$ cat config.mk
export PLATFORM = asap7
export DESIGN_NAME = bcd_timer_n
export DESIGN_NICKNAME = d
export VERILOG_FILES = /design/src/rtl/bcd_timer_n.sv
export SDC_FILE = /design/constraint.sdc
export NUM_CORES = 1
export LEC_CHECK = 0
export ABC_AREA = 1
export CAP_MARGIN = 0
export CORE_AREA = 1 1 9.4 8.8
export CORNER = BC
export DETAILED_ROUTE_END_ITERATION = 10
export DIE_AREA = 0 0 10.4 9.8
export DONT_BUFFER_PORTS = 1
export PLACE_DENSITY = 0.67
export SLEW_MARGIN = 0
export SYNTH_ARGS = -nofsm -noshare
export SYNTH_HDL_FRONTEND = slang
export SYNTH_SLANG_ARGS = --single-unit
$ cat constraint.sdc
# times in ps, capacitances in fF
create_clock -name clk1k -period 410 [get_ports clk1k]
set_clock_uncertainty 20 [all_clocks]
set_input_delay 82 -clock clk1k [delete_from_list [all_inputs] [get_ports clk1k]]
set_output_delay 82 -clock clk1k [all_outputs]
set_load 1 [all_outputs]
$ cat src/rtl/bcd_timer_n.sv
// BCD up/down stopwatch timer with a RUN/HOLD FSM, preset load and wrap/clamp.
// Optional lap capture is enabled by defining BCD_TIMER_N_LAP_EN.
module bcd_timer_n #(
  parameter int NUM_DIGITS = 4,
  parameter int SATURATE   = 0
) (
  input  logic                    clk1k,
  input  logic                    rst,
  input  logic                    tick_en,
  input  logic                    start,
  input  logic                    stop,
  input  logic                    clear,
  input  logic                    dir,
  input  logic                    load,
  input  logic [4*NUM_DIGITS-1:0] load_val,
  input  logic                    lap,
  output logic [4*NUM_DIGITS-1:0] bcd,
  output logic [1:0]              state,
  output logic                    zero,
  output logic                    ovf,
  output logic [4*NUM_DIGITS-1:0] lap_bcd,
  output logic                    lap_valid
);

  localparam int W = 4*NUM_DIGITS;

  typedef enum logic [1:0] {
    IDLE = 2'b00,
    RUN  = 2'b01,
    HOLD = 2'b10
  } state_t;

  state_t         st_q;
  state_t         st_d;
  logic [W-1:0]   bcd_q;
  logic [W-1:0]   step_val;
  logic [W-1:0]   load_sat;
  logic           ovf_q;
  logic           cy;
  logic [3:0]     dg;
  logic           do_step;

  always_comb begin
    st_d = st_q;
    unique case (st_q)
      IDLE:    if (start) st_d = RUN;
      RUN:     if (stop) st_d = HOLD;
      HOLD:    if (start && !stop) st_d = RUN;
      default: st_d = IDLE;
    endcase
  end

  assign do_step = (st_q == RUN) && tick_en;

  // cy is the carry (up) or borrow (down) rippling through digits;
  // leaving the top digit set means the count wrapped.
  always_comb begin
    step_val = bcd_q;
    cy       = 1'b1;
    dg       = '0;
    for (int i = 0; i < NUM_DIGITS; i++) begin
      dg = bcd_q[4*i +: 4];
      if (cy) begin
        if (dir)
          step_val[4*i +: 4] = (dg == 4'd0) ? 4'd9 : dg - 4'd1;
        else
          step_val[4*i +: 4] = (dg == 4'd9) ? 4'd0 : dg + 4'd1;
      end
      cy = cy & (dir ? (dg == 4'd0) : (dg == 4'd9));
    end
    if ((SATURATE != 0) && cy)
      step_val = bcd_q;
  end

  always_comb begin
    load_sat = '0;
    for (int i = 0; i < NUM_DIGITS; i++) begin
      if (load_val[4*i +: 4] > 4'd9)
        load_sat[4*i +: 4] = 4'd9;
      else
        load_sat[4*i +: 4] = load_val[4*i +: 4];
    end
  end

  always_ff @(posedge clk1k) begin
    if (rst) begin
      st_q  <= IDLE;
      bcd_q <= '0;
      ovf_q <= 1'b0;
    end else if (clear) begin
      st_q  <= IDLE;
      bcd_q <= '0;
      ovf_q <= 1'b0;
    end else if (load) begin
      bcd_q <= load_sat;
    end else begin
      st_q <= st_d;
      if (do_step) begin
        bcd_q <= step_val;
        if (cy)
          ovf_q <= 1'b1;
      end
    end
  end

  assign bcd   = bcd_q;
  assign state = st_q;
  assign zero  = (bcd_q == '0);
  assign ovf   = ovf_q;

`ifdef BCD_TIMER_N_LAP_EN
  logic [W-1:0] lap_q;
  logic         lapv_q;

  always_ff @(posedge clk1k) begin
    if (rst || clear) begin
      lap_q  <= '0;
      lapv_q <= 1'b0;
    end else begin
      lapv_q <= lap && (st_q == RUN);
      if (lap && (st_q == RUN))
        lap_q <= bcd_q;
    end
  end

  assign lap_bcd   = lap_q;
  assign lap_valid = lapv_q;
`else
  logic unused_lap;
  assign unused_lap = lap;
  assign lap_bcd    = '0;
  assign lap_valid  = 1'b0;
`endif

endmodule
$ cat asap7_excerpts/config.mk
# Excerpt of asap7/config.mk
# The design's config.mk overrides what is set with ?=.
export DONT_USE_CELLS          = *x1p*_ASAP7* *xp*_ASAP7*
export DONT_USE_CELLS          += SDF* ICG*
export MIN_ROUTING_LAYER       ?= M2
export MIN_CLK_ROUTING_LAYER   ?= M4
export MAX_ROUTING_LAYER       ?= M7
$ cat asap7_excerpts/tech.lef
# Excerpt of asap7/lef/asap7_tech_1x_201209.lef
LAYER M1
  TYPE ROUTING ;
  DIRECTION VERTICAL ;
  PITCH 0.036 ;
  WIDTH 0.018 ;
END M1
LAYER M2
  TYPE ROUTING ;
  DIRECTION HORIZONTAL ;
  WIDTH 0.018 ;
  PITCH 0.045 0.036 ;
END M2
LAYER M3
  TYPE ROUTING ;
  DIRECTION VERTICAL ;
  PITCH 0.036 ;
  WIDTH 0.018 ;
END M3
LAYER M4
  TYPE ROUTING ;
  DIRECTION HORIZONTAL ;
  PITCH 0.048 ;
  WIDTH 0.024 ;
END M4
LAYER M5
  TYPE ROUTING ;
  DIRECTION VERTICAL ;
  PITCH 0.048 ;
  WIDTH 0.024 ;
END M5
LAYER M6
  TYPE ROUTING ;
  DIRECTION HORIZONTAL ;
  PITCH 0.064 ;
  WIDTH 0.032 ;
END M6
LAYER M7
  TYPE ROUTING ;
  DIRECTION VERTICAL ;
  PITCH 0.064 ;
  WIDTH 0.032 ;
  TYPE ROUTING ;
  DIRECTION VERTICAL ;
END M7
# Excerpt of asap7/lef/asap7sc7p5t_28_R_1x_220121a.lef
SITE asap7sc7p5t
  CLASS CORE ;
  SIZE 0.054 BY 0.270 ;
END asap7sc7p5t
$ cat asap7_excerpts/setRC.tcl
# Excerpt of asap7/setRC.tcl
# kohm/um and fF/um, for estimates until the routed wires are extracted.
set_layer_rc -layer M2 -resistance 4.62311E-02 -capacitance 1.84542E-01
set_layer_rc -layer M3 -resistance 3.63251E-02 -capacitance 1.53955E-01
set_layer_rc -layer M4 -resistance 2.03083E-02 -capacitance 1.89434E-01
set_layer_rc -layer M5 -resistance 1.93005E-02 -capacitance 1.71593E-01
set_layer_rc -layer M6 -resistance 1.18619E-02 -capacitance 1.76146E-01
set_layer_rc -layer M7 -resistance 1.25311E-02 -capacitance 1.47030E-01
set_wire_rc -signal -resistance 3.23151E-02 -capacitance 1.73323E-01
set_wire_rc -clock -resistance 5.13971E-02 -capacitance 1.44549E-01
$ cat asap7_excerpts/cells.lib
/* An excerpt, not the whole library; the values are those that the flow read. It holds, for a
   selection of cell families, the type with the most total area after synthesis of the first run.
   It also covers part of the worst setup path after synthesis of the first run. Delay tables are
   given for some arcs of that path, cut to the rows and columns near its slews and loads. Units and
   nominal conditions, the same in each file, are given once. Everything else is left out. */
/* asap7/lib/NLDM/asap7sc7p5t_AO_RVT_FF_nldm_211120.lib.gz */
library (asap7sc7p5t_AO_RVT_FF_nldm_211120) {
  delay_model : table_lookup;
  capacitive_load_unit (1,ff);
  leakage_power_unit : "1pW";
  time_unit : "1ps";
  voltage_unit : "1V";
  nom_temperature : 0;
  nom_voltage : 0.77;
  operating_conditions (PVT_0P77V_0C) {
    process : 1;
    temperature : 0;
    voltage : 0.77;
  }
  lu_table_template (delay_template_7x7_x1) {
    variable_1 : input_net_transition;
    variable_2 : total_output_net_capacitance;
  }
  cell (AO21x2_ASAP7_75t_R) {
    area : 0.10206;
    pin (Y) {
      direction : output;
      function : "(A1 * A2) + (B)";
      timing () {
        related_pin : "A1";
        timing_sense : positive_unate;
        timing_type : combinational;
        cell_fall (delay_template_7x7_x1) {
          index_1 ("10, 20, 40");
          index_2 ("2.88, 5.76, 11.52");
          values ( \
            "21.3542, 25.482, 32.7247", \
            "24.496, 28.6071, 35.6786", \
            "29.7824, 33.9619, 41.2392" \
          );
        }
      }
    }
    pin (A1) {
      direction : input;
      capacitance : 0.619635;
    }
    pin (A2) {
      direction : input;
      capacitance : 0.635558;
    }
    pin (B) {
      direction : input;
      capacitance : 0.635811;
    }
  }
  cell (AOI21x1_ASAP7_75t_R) {
    area : 0.11664;
    leakage_power () {
      value : 80.7926;
    }
    pin (Y) {
      direction : output;
      function : "(!A1 * !B) + (!A2 * !B)";
    }
    pin (A1) {
      direction : input;
      capacitance : 1.23979;
    }
    pin (A2) {
      direction : input;
      capacitance : 1.08977;
    }
    pin (B) {
      direction : input;
      capacitance : 1.24162;
    }
  }
}
/* asap7/lib/NLDM/asap7sc7p5t_INVBUF_RVT_FF_nldm_220122.lib.gz */
library (asap7sc7p5t_INVBUF_RVT_FF_nldm_211120) {
  lu_table_template (delay_template_7x7_x1) {
    variable_1 : input_net_transition;
    variable_2 : total_output_net_capacitance;
  }
  cell (BUFx12f_ASAP7_75t_R) {
    area : 0.26244;
    pin (Y) {
      direction : output;
      function : "A";
      timing () {
        related_pin : "A";
        timing_sense : positive_unate;
        timing_type : combinational;
        cell_fall (delay_template_7x7_x1) {
          index_1 ("5, 10, 20");
          index_2 ("11.52, 23.04");
          values ( \
            "13.9989, 16.9135", \
            "15.603, 18.5397", \
            "18.6264, 21.5805" \
          );
        }
      }
    }
    pin (A) {
      direction : input;
      capacitance : 2.60175;
    }
  }
  cell (INVx6_ASAP7_75t_R) {
    area : 0.11664;
    pin (Y) {
      direction : output;
      function : "!A";
      timing () {
        related_pin : "A";
        timing_sense : negative_unate;
        timing_type : combinational;
        cell_rise (delay_template_7x7_x1) {
          index_1 ("10, 20");
          index_2 ("5.76, 11.52");
          values ( \
            "7.34842, 10.0956", \
            "9.58456, 13.2167" \
          );
        }
      }
    }
    pin (A) {
      direction : input;
      capacitance : 3.86653;
    }
  }
}
/* asap7/lib/NLDM/asap7sc7p5t_OA_RVT_FF_nldm_211120.lib.gz */
library (asap7sc7p5t_OA_RVT_FF_nldm_211120) {
  lu_table_template (delay_template_7x7_x1) {
    variable_1 : input_net_transition;
    variable_2 : total_output_net_capacitance;
  }
  cell (OAI21x1_ASAP7_75t_R) {
    area : 0.11664;
    leakage_power () {
      value : 91.5746;
    }
    pin (Y) {
      direction : output;
      function : "(!A1 * !A2) + (!B)";
      timing () {
        related_pin : "A2";
        timing_sense : negative_unate;
        timing_type : combinational;
        cell_rise (delay_template_7x7_x1) {
          index_1 ("5, 10, 20");
          index_2 ("1.44, 2.88");
          values ( \
            "9.5004, 13.1941", \
            "10.7015, 14.4116", \
            "12.7978, 16.8088" \
          );
        }
      }
    }
    pin (A1) {
      direction : input;
      capacitance : 1.23921;
    }
    pin (A2) {
      direction : input;
      capacitance : 1.07892;
    }
    pin (B) {
      direction : input;
      capacitance : 1.37889;
    }
  }
}
/* asap7/lib/NLDM/asap7sc7p5t_SIMPLE_RVT_FF_nldm_211120.lib.gz */
library (asap7sc7p5t_SIMPLE_RVT_FF_nldm_250407) {
  lu_table_template (delay_template_7x7) {
    variable_1 : input_net_transition;
    variable_2 : total_output_net_capacitance;
  }
  cell (NAND2x1_ASAP7_75t_R) {
    area : 0.08748;
    cell_leakage_power : 73.0228;
    leakage_power () {
      value : 73.0228;
    }
    pin (Y) {
      direction : output;
      function : "(!A) + (!B)";
    }
    pin (A) {
      direction : input;
      capacitance : 1.07898;
    }
    pin (B) {
      direction : input;
      capacitance : 1.08055;
    }
  }
  cell (NAND2x2_ASAP7_75t_R) {
    area : 0.1458;
    pin (Y) {
      direction : output;
      function : "(!A) + (!B)";
      timing () {
        related_pin : "B";
        timing_sense : negative_unate;
        timing_type : combinational;
        cell_rise (delay_template_7x7) {
          index_1 ("20, 40");
          index_2 ("2.88, 5.76");
          values ( \
            "12.9648, 17.418", \
            "17.103, 22.9483" \
          );
        }
      }
    }
    pin (A) {
      direction : input;
      capacitance : 2.09909;
    }
    pin (B) {
      direction : input;
      capacitance : 2.22176;
    }
  }
  cell (NOR2x1_ASAP7_75t_R) {
    area : 0.08748;
    cell_leakage_power : 45.8729;
    leakage_power () {
      value : 45.8729;
    }
    pin (Y) {
      direction : output;
      function : "(!A * !B)";
    }
    pin (A) {
      direction : input;
      capacitance : 1.08944;
    }
    pin (B) {
      direction : input;
      capacitance : 1.10419;
    }
  }
  cell (NOR2x2_ASAP7_75t_R) {
    area : 0.1458;
    pin (Y) {
      direction : output;
      function : "(!A * !B)";
      timing () {
        related_pin : "A";
        timing_sense : negative_unate;
        timing_type : combinational;
        cell_fall (delay_template_7x7) {
          index_1 ("10, 20, 40");
          index_2 ("1.44, 2.88, 5.76");
          values ( \
            "8.44666, 10.2645, 13.7471", \
            "10.7156, 13.02, 16.8879", \
            "13.7775, 16.8085, 21.8272" \
          );
        }
      }
      timing () {
        related_pin : "B";
        timing_sense : negative_unate;
        timing_type : combinational;
        cell_fall (delay_template_7x7) {
          index_1 ("10, 20");
          index_2 ("1.44, 2.88");
          values ( \
            "7.20706, 9.18673", \
            "8.93499, 11.553" \
          );
        }
      }
    }
    pin (A) {
      direction : input;
      capacitance : 2.10831;
    }
    pin (B) {
      direction : input;
      capacitance : 2.22658;
    }
  }
}
/* asap7/lib/NLDM/asap7sc7p5t_SEQ_RVT_FF_nldm_220123.lib */
library (asap7sc7p5t_SEQ_RVT_FF_nldm_220123) {
  cell (DFFHQNx1_ASAP7_75t_R) {
    area : 0.2916;
    leakage_power () {
      value : 150.698;
    }
    pin (QN) {
      direction : output;
      function : "IQN";
    }
    pin (CLK) {
      direction : input;
      capacitance : 0.52201;
    }
    pin (D) {
      direction : input;
      capacitance : 0.62135;
    }
    ff (IQN,IQNN) {
      clocked_on : "CLK";
      next_state : "!D";
    }
  }
}
## The excerpt's cells in the synthesized netlist of the first run

Instances and area:

| cell type | number | area of all instances (um2) |
|---|---|---|
| DFFHQNx1 | 19 | 5.540 |
| OAI21x1 | 31 | 3.616 |
| NOR2x1 | 33 | 2.887 |
| AOI21x1 | 24 | 2.799 |
| NAND2x1 | 21 | 1.837 |
| NOR2x2 | 8 | 1.166 |
| NAND2x2 | 5 | 0.729 |
| BUFx12f | 2 | 0.525 |
| AO21x2 | 2 | 0.204 |
| INVx6 | 1 | 0.117 |
| other types (27) | 129 | 11.533 |
| total | 275 | 30.953 |

## Cell delays on the worst setup path before layout of the first run

Ideal clock, no wire load.

- Path kind: in2reg
- Input arrival: 82.0 ps

Arc by arc:

| cell type | pins | edges | input slew (ps) | fanout | load (fF) | cell delay (ps) | arrival at the output (ps) |
|---|---|---|---|---|---|---|---|
| BUFx12f | A -> Y | fall -> fall | 0.0 | 10 | 13.70 | 12.9 | 94.9 |
| INVx6 | A -> Y | fall -> rise | 10.4 | 5 | 7.84 | 8.4 | 103.4 |
| OAI21x1 | B -> Y | rise -> fall | 10.8 | 3 | 4.06 | 14.9 | 118.3 |
| NAND2x2 | B -> Y | fall -> rise | 22.8 | 2 | 3.28 | 14.2 | 132.5 |
| NOR2x2 | B -> Y | rise -> fall | 16.6 | 2 | 2.84 | 10.7 | 143.2 |
| AO21x2 | A1 -> Y | fall -> fall | 11.8 | 4 | 4.36 | 24.0 | 167.2 |
| OAI21x1 | A2 -> Y | fall -> rise | 15.2 | 1 | 2.04 | 13.4 | 180.6 |
| NOR2x2 | A -> Y | rise -> fall | 20.0 | 1 | 0.62 | 9.4 | 190.0 |

- Arrival time: 190.0 ps
- Data required time: 379.7 ps
- Setup slack: 189.7 ps

==> results of run 1 <==
[through the flow]
| step | power (W) | utilization | worst slack, ps |
|---|---|---|---|
| floorplan | 0.0001485 | - | 189.7 |
| global placement | 0.0001439 | 0.4846 | 171.9 |
| detailed placement | 0.0001442 | 0.4846 | 170.8 |
| CTS | 0.0001789 | 0.4892 | 142.2 |
| global route | 0.0001840 | 0.4892 | 136.9 |
| finish | 0.0001776 | 0.4892 | 142.8 |
[area by class of cell]
cell class | count | area, um2 | share of cell area
multi-input cells | 192 | 20.83 | 0.6731
flip-flops and latches | 19 | 5.540 | 0.1790
inverters | 36 | 1.910 | 0.06171
well taps | 56 | 1.633 | 0.05276
tie cells | 17 | 0.7436 | 0.02402
clock buffers | 4 | 0.2916 | 0.009421
[metal layers]
| layer | part of all wire | wire [um] | vias to the layer above | GRT usage |
|---|---|---|---|---|
| M1 | - | - | 849 | - |
| M2 | 0.41 | 234 | 1115 | 0.1601 |
| M3 | 0.44 | 254 | 115 | 0.1307 |
| M4 | 0.097 | 56 | 33 | 0.03072 |
| M5 | 0.052 | 30 | 0 | 0.02163 |
| M6 | 0 | 0 | 0 | 0 |
| M7 | 0 | 0 | - | 0 |
[cell usage in the layout (no fill, tap or decap), types with 12 or more instances in the layout]
| cell | netlist | final |
|---|---|---|
| INVx1 | 24 | 24 |
| DFFHQNx1 | 19 | 19 |
| AND2x2 | 12 | 12 |
| OA21x2 | 12 | 12 |
| TIELOx1 | 1 | 17 |
| AOI21x1 | 24 | 24 |
| NAND2x1 | 21 | 21 |
| AO21x1 | 18 | 18 |
| OAI21x1 | 31 | 31 |
| NOR2x1 | 33 | 33 |
[registers in the layout, summed over array words and instances (netlist names)]
register and cells:
bcd 16, state 2, ovf 1
[critical path, delay by kind of cell (launching register included)]
kind / cells / cell delay [ps]
and+or+nand+nor: 2 / 50
DFF: 1 / 63
buffers and inverters: 1 / 15
[power groups by stage]
| stage | combinational, W | clock, W | sequential (W) |
|---|---|---|---|
| after global routing | 0.0000667 | 0.0000391 | 0.0000782 |
| after CTS | 0.0000637 | 0.0000373 | 0.0000779 |
| after floorplan | 0.0000691 | 0 | 0.0000794 |
| after global placement | 0.0000633 | 0 | 0.0000806 |
| final | 0.0000633 | 0.0000364 | 0.0000779 |
| after detailed placement | 0.0000636 | 0 | 0.0000806 |
[final timing paths]
check             startpoint     end  slack, ps  cells past startpoint
setup / recovery     bcd[14]    zero        143                      3
hold / removal           ovf     ovf         18                      1
setup reg to reg      bcd[5]  bcd[8]        202                      8
hold reg to reg          ovf     ovf         18                      1
[cells by family after synthesis]
kind of cell | count (synthesis) | share of synthesized area
buffers and inverters | 63 | 0.1465
AO/OA/AOI/OAI | 95 | 0.3415
AND/OR/NAND/NOR | 91 | 0.3005
other | 1 | 0.001413
flip-flops | 19 | 0.1790
XOR/XNOR | 6 | 0.03109
==> flow_summary.yaml, run 1 <==
route:
  ant_nets: 0
  via_per_inst: 6.519
  drt_wl_total_um: 576
  drc: 0
  num_vias: 2112
  drtIter0Drc: 27
  firstDrtPassIters: 2
  routedWlPerCell_um: 1.778
placed_design:
  dpl.hpwl_um: 467.1
  place.gp.congestion: 0.5613
  port_buffers: 0
  place_area_um2: 30.66
  numPlacedInstances: 320
yosys:
  yosysMostFrequentCell: "NOR2x1"
  synth_ff_type: "DFFHQNx1"
  avgSynthCellArea_um2: 0.1126
  seq_area_frac_synth: 0.1790
  netlist_area_um2: 30.95
  yosysWarningCount: 1
  yosys.area.top_type_share: 0.1790
  synth.distinct_cells: 37
  synth_area_leaders: "DFFHQNx1, OAI21x1, NOR2x1"
  synth_area_leader_cell: "DFFHQNx1"
  ys_async_sr_fraction: 0
  ys_seq_elements: 19
  syn_inst: 275
  synthTopCellsByCount: "NOR2x1, OAI21x1, AOI21x1, INVx1, NAND2x1"
setup_path:
  critPathKind: "register to output port"
  cp_max_fo: 5
  required_ps: 308
  worstPathArrival_ps: 165
  max_stage_delay_ps: 63
  crit_path_top_delay_cell: "DFFHQNx1"
  start_kind: "register"
  path_cells: "INVx4, NOR2x1, AND5x1"
  end_kind: "output port"
cts:
  cts_setup_buffers: 0
  cts_buffer_depth: 2
  hold_buffers: 0
  clk_pin_slew_ps: 26
  cts.sinks: 19
  cts_root_buffer: "BUFx2"
  cts_tree: "done"
  htree_levels: 1
  clock_latency_ps: 35
  cts_resized: 0
  numCtsBuffers: 3
timing:
  tightestPinTransition_ps: 98.19
  timing.slew.headroom: 0.6932
  layout_min_cycle_time_ps: 267.2
  setup_violations: 0
  maxSlewViolCount: 0
  max_freq_mhz: 3743
  fin_crit_sh: 0.6516
  final-hold-violation-count: 0
  rsz0062_at_grt: "false"
  timing.hold.ws_ps: 18.37
  fin_setup_tns_ps: 0
flow_run:
  drv_cap: 0
finish:
  finalInstanceArea_um2: 30.95
  nets: 294
  drive_gt1_frac: 0.2388
  area_delta_synth_final_pct: 0.0009692
  antenna_cells: 0
  fillers: 377
  fin_cells: 324
hold_path:
  hold_class: "register to register"
global_route:
  grt_pass1_wl_um: 942
  globalRouteOverflowTotal: 0
  grt_max_degree: 20
  grt_pass1_vias: 2055
  grt_usage: 0.07032
power:
  sw_frac_of_total: 0.3808
  clkPwrFrac: 0.205
  p_leak_nw: 17.71
  p_seq_frac: 0.438
  cellPowerDensity_mw_per_mm2: 5736
  p_comb_frac: 0.357
  p_sw_w: 0.00006761
  intPower_w: 0.0001099
  ir_drop_mv: 1.492
die:
  dieArea_um2: 101.9
  die_h_um: 9.800
  io_pins: 62
  start_util: 0.4892
  num_rows: 28
  core_area_um2: 63.28
  die_w_um: 10.40
run_status:
  status: "completed"
No activity file was read; power rests on OpenSTA's default activity.
==> run 2: changes to the inputs <==
==> constraint.sdc (replaced) <==
# times in ps, capacitances in fF
create_clock -name clk1k -period 250 [get_ports clk1k]
set_clock_uncertainty 20 [all_clocks]
set_input_delay 50 -clock clk1k [delete_from_list [all_inputs] [get_ports clk1k]]
set_output_delay 50 -clock clk1k [all_outputs]
set_load 1 [all_outputs]
==> run 2 against run 1 <==
First-iteration DRC count shrank 7.4%; critical path type unchanged; critical endpoint unchanged; die area is the same; worst setup slack lost 130 ps; critical path depth is the same; power grew 65%; utilization grew 0.51 points; register-to-register slack lost 160 ps; global-route usage grew 0.12 points; highest routed layer unchanged; sequential share of layout area shrank 0.18 points; via count grew 4.2%; final cell count grew 1.2%.
==> flow_summary.yaml, run 2 (synthesis gave the netlist of run 1 again) <==
cts:
  cts_root_buffer: "BUFx2"
  numCtsBuffers: 3
  cts_buffer_depth: 2
  htree_levels: 1
  cts_resized: 0
  clk_pin_slew_ps: 27
  cts.sinks: 19
  clock_latency_ps: 35
  cts_tree: "done"
setup_path:
  max_stage_delay_ps: 63
  start_kind: "register"
  worstPathArrival_ps: 165
  reg2reg_to: "bcd[8]"
  cp_max_fo: 5
  end_kind: "output port"
  path_cells: "INVx4, NOR2x1, AND5x1"
  r2r_slack_ps: 43
  required_ps: 180
  critPathKind: "register to output port"
  crit_path_top_delay_cell: "DFFHQNx1"
  r2r-start: "bcd[3]"
  r2r_cells: 8
route:
  num_vias: 2201
  drt_wl_total_um: 584
  ant_nets: 0
  drtIter0Drc: 25
  routedWlPerCell_um: 1.780
  firstDrtPassIters: 2
  drc: 0
  via_per_inst: 6.710
finish:
  fin_cells: 328
  area_delta_synth_final_pct: 1.037
  finalInstanceArea_um2: 31.27
  fillers: 369
  nets: 298
  final_cell_mix: "NOR2x1, OAI21x1, INVx1, AOI21x1, NAND2x1"
  largest_reg_flops: 16
  multiInputGateArea_um2: 20.83
  drive_gt1_frac: 0.2500
  layout_commonest_cell: "NOR2x1"
  seqCellArea_um2: 5.540
  antenna_cells: 0
placed_design:
  numPlacedInstances: 322
  port_buffers: 0
  pre_cts_ws_ps: 43.15
  place.gp.congestion: 0.5584
  place_area_um2: 30.84
  dpl.hpwl_um: 471.5
timing:
  fin_setup_tns_ps: 0
  timing.hold.ws_ps: 6.813
  layout_min_cycle_time_ps: 234.7
  max_freq_mhz: 4261
  setup_violations: 0
  maxSlewViolCount: 0
  fin_crit_sh: 0.9388
  rsz0062_at_grt: "false"
  final-hold-violation-count: 0
  tightestPinTransition_ps: 70.63
  setup_slack_ps: 15.29
  timing.slew.headroom: 0.7793
hold_path:
  whs_path_depth: 2
  min_from: "stop"
  min_to: "state[1]"
  hold_class: "input pin to register"
global_route:
  grt_usage: 0.07150
  grt_pass1_wl_um: 959
  grt_pass1_vias: 2103
  grt_max_degree: 19
  globalRouteOverflowTotal: 0
power:
  p_leak_nw: 17.96
  p_seq_frac: 0.435
  cellPowerDensity_mw_per_mm2: 9394
  p_sw_w: 0.0001123
  intPower_w: 0.0001815
  p_comb_frac: 0.362
  sw_frac_of_total: 0.3822
  ir_drop_mv: 2.328
  clkPwrFrac: 0.203
run_status:
  status: "completed"
die:
  start_util: 0.4892
  die_h_um: 9.800
  io_pins: 62
  die_w_um: 10.40
  core_area_um2: 63.28
  num_rows: 28
  dieArea_um2: 101.9
flow_run:
  drv_cap: 0
-- run 2: final cells by class --
type / instances / area share
tap: 56 / 0.05221
tie: 17 / 0.02378
multi-input combinational: 192 / 0.6662
sequential: 19 / 0.1772
timing repair buffer: 4 / 0.01026
inverter: 36 / 0.06107
clock buffer: 4 / 0.009324
-- run 2: worst max-delay path by stage --
stage	from	to	slack, ps	depth (start not counted)
6_report	bcd[14]	zero	15	3
3_3_place_gp	bcd[5]	bcd[9]	44	8
5_1_grt	bcd[14]	zero	11	3
3_5_place_dp	bcd[5]	bcd[10]	43	8
2_1_floorplan	bcd[3]	bcd[10]	53	8
4_1_cts	bcd[14]	zero	16	3
-- run 2: what timing repair did --
item,4_1_cts,5_1_grt
setup buffers,0,0
hold buffers,2,0
endpoints found under the hold margin,5,0
-- run 2: critical path, delay by kind of cell (launching register included) --
family	cells	cell delay, ps
flip-flops	1	63
AND/OR/NAND/NOR	2	50
buffers and inverters	1	15
-- run 2: per-stage QoR --
step	utilization	power, W
5_1_grt	0.4942	0.0003040
4_1_cts	0.4942	0.0002958
3_5_place_dp	0.4873	0.0002372
2_1_floorplan	-	0.0002435
6_report	0.4942	0.0002938
3_3_place_gp	0.4873	0.0002366
-- run 2: power by group through the flow --
stage / clock, W / sequential [W] / combinational (W)
2_1_floorplan: 0 / 0.000130 / 0.000113
3_3_place_gp: 0 / 0.000132 / 0.000104
3_5_place_dp: 0 / 0.000132 / 0.000105
4_1_cts: 0.0000614 / 0.000128 / 0.000107
5_1_grt: 0.0000641 / 0.000128 / 0.000112
6_report: 0.0000596 / 0.000128 / 0.000106
-- run 2: layer usage --
| layer | GRT usage | wire length, um | share of wire | up-vias |
|---|---|---|---|---|
| M1 | - | - | - | 857 |
| M2 | 0.1535 | 215 | 0.37 | 1149 |
| M3 | 0.1403 | 265 | 0.45 | 164 |
| M4 | 0.03269 | 73 | 0.13 | 31 |
| M5 | 0.02122 | 30 | 0.051 | 0 |
| M6 | 0 | 0 | 0 | 0 |
| M7 | 0 | 0 | 0 | - |
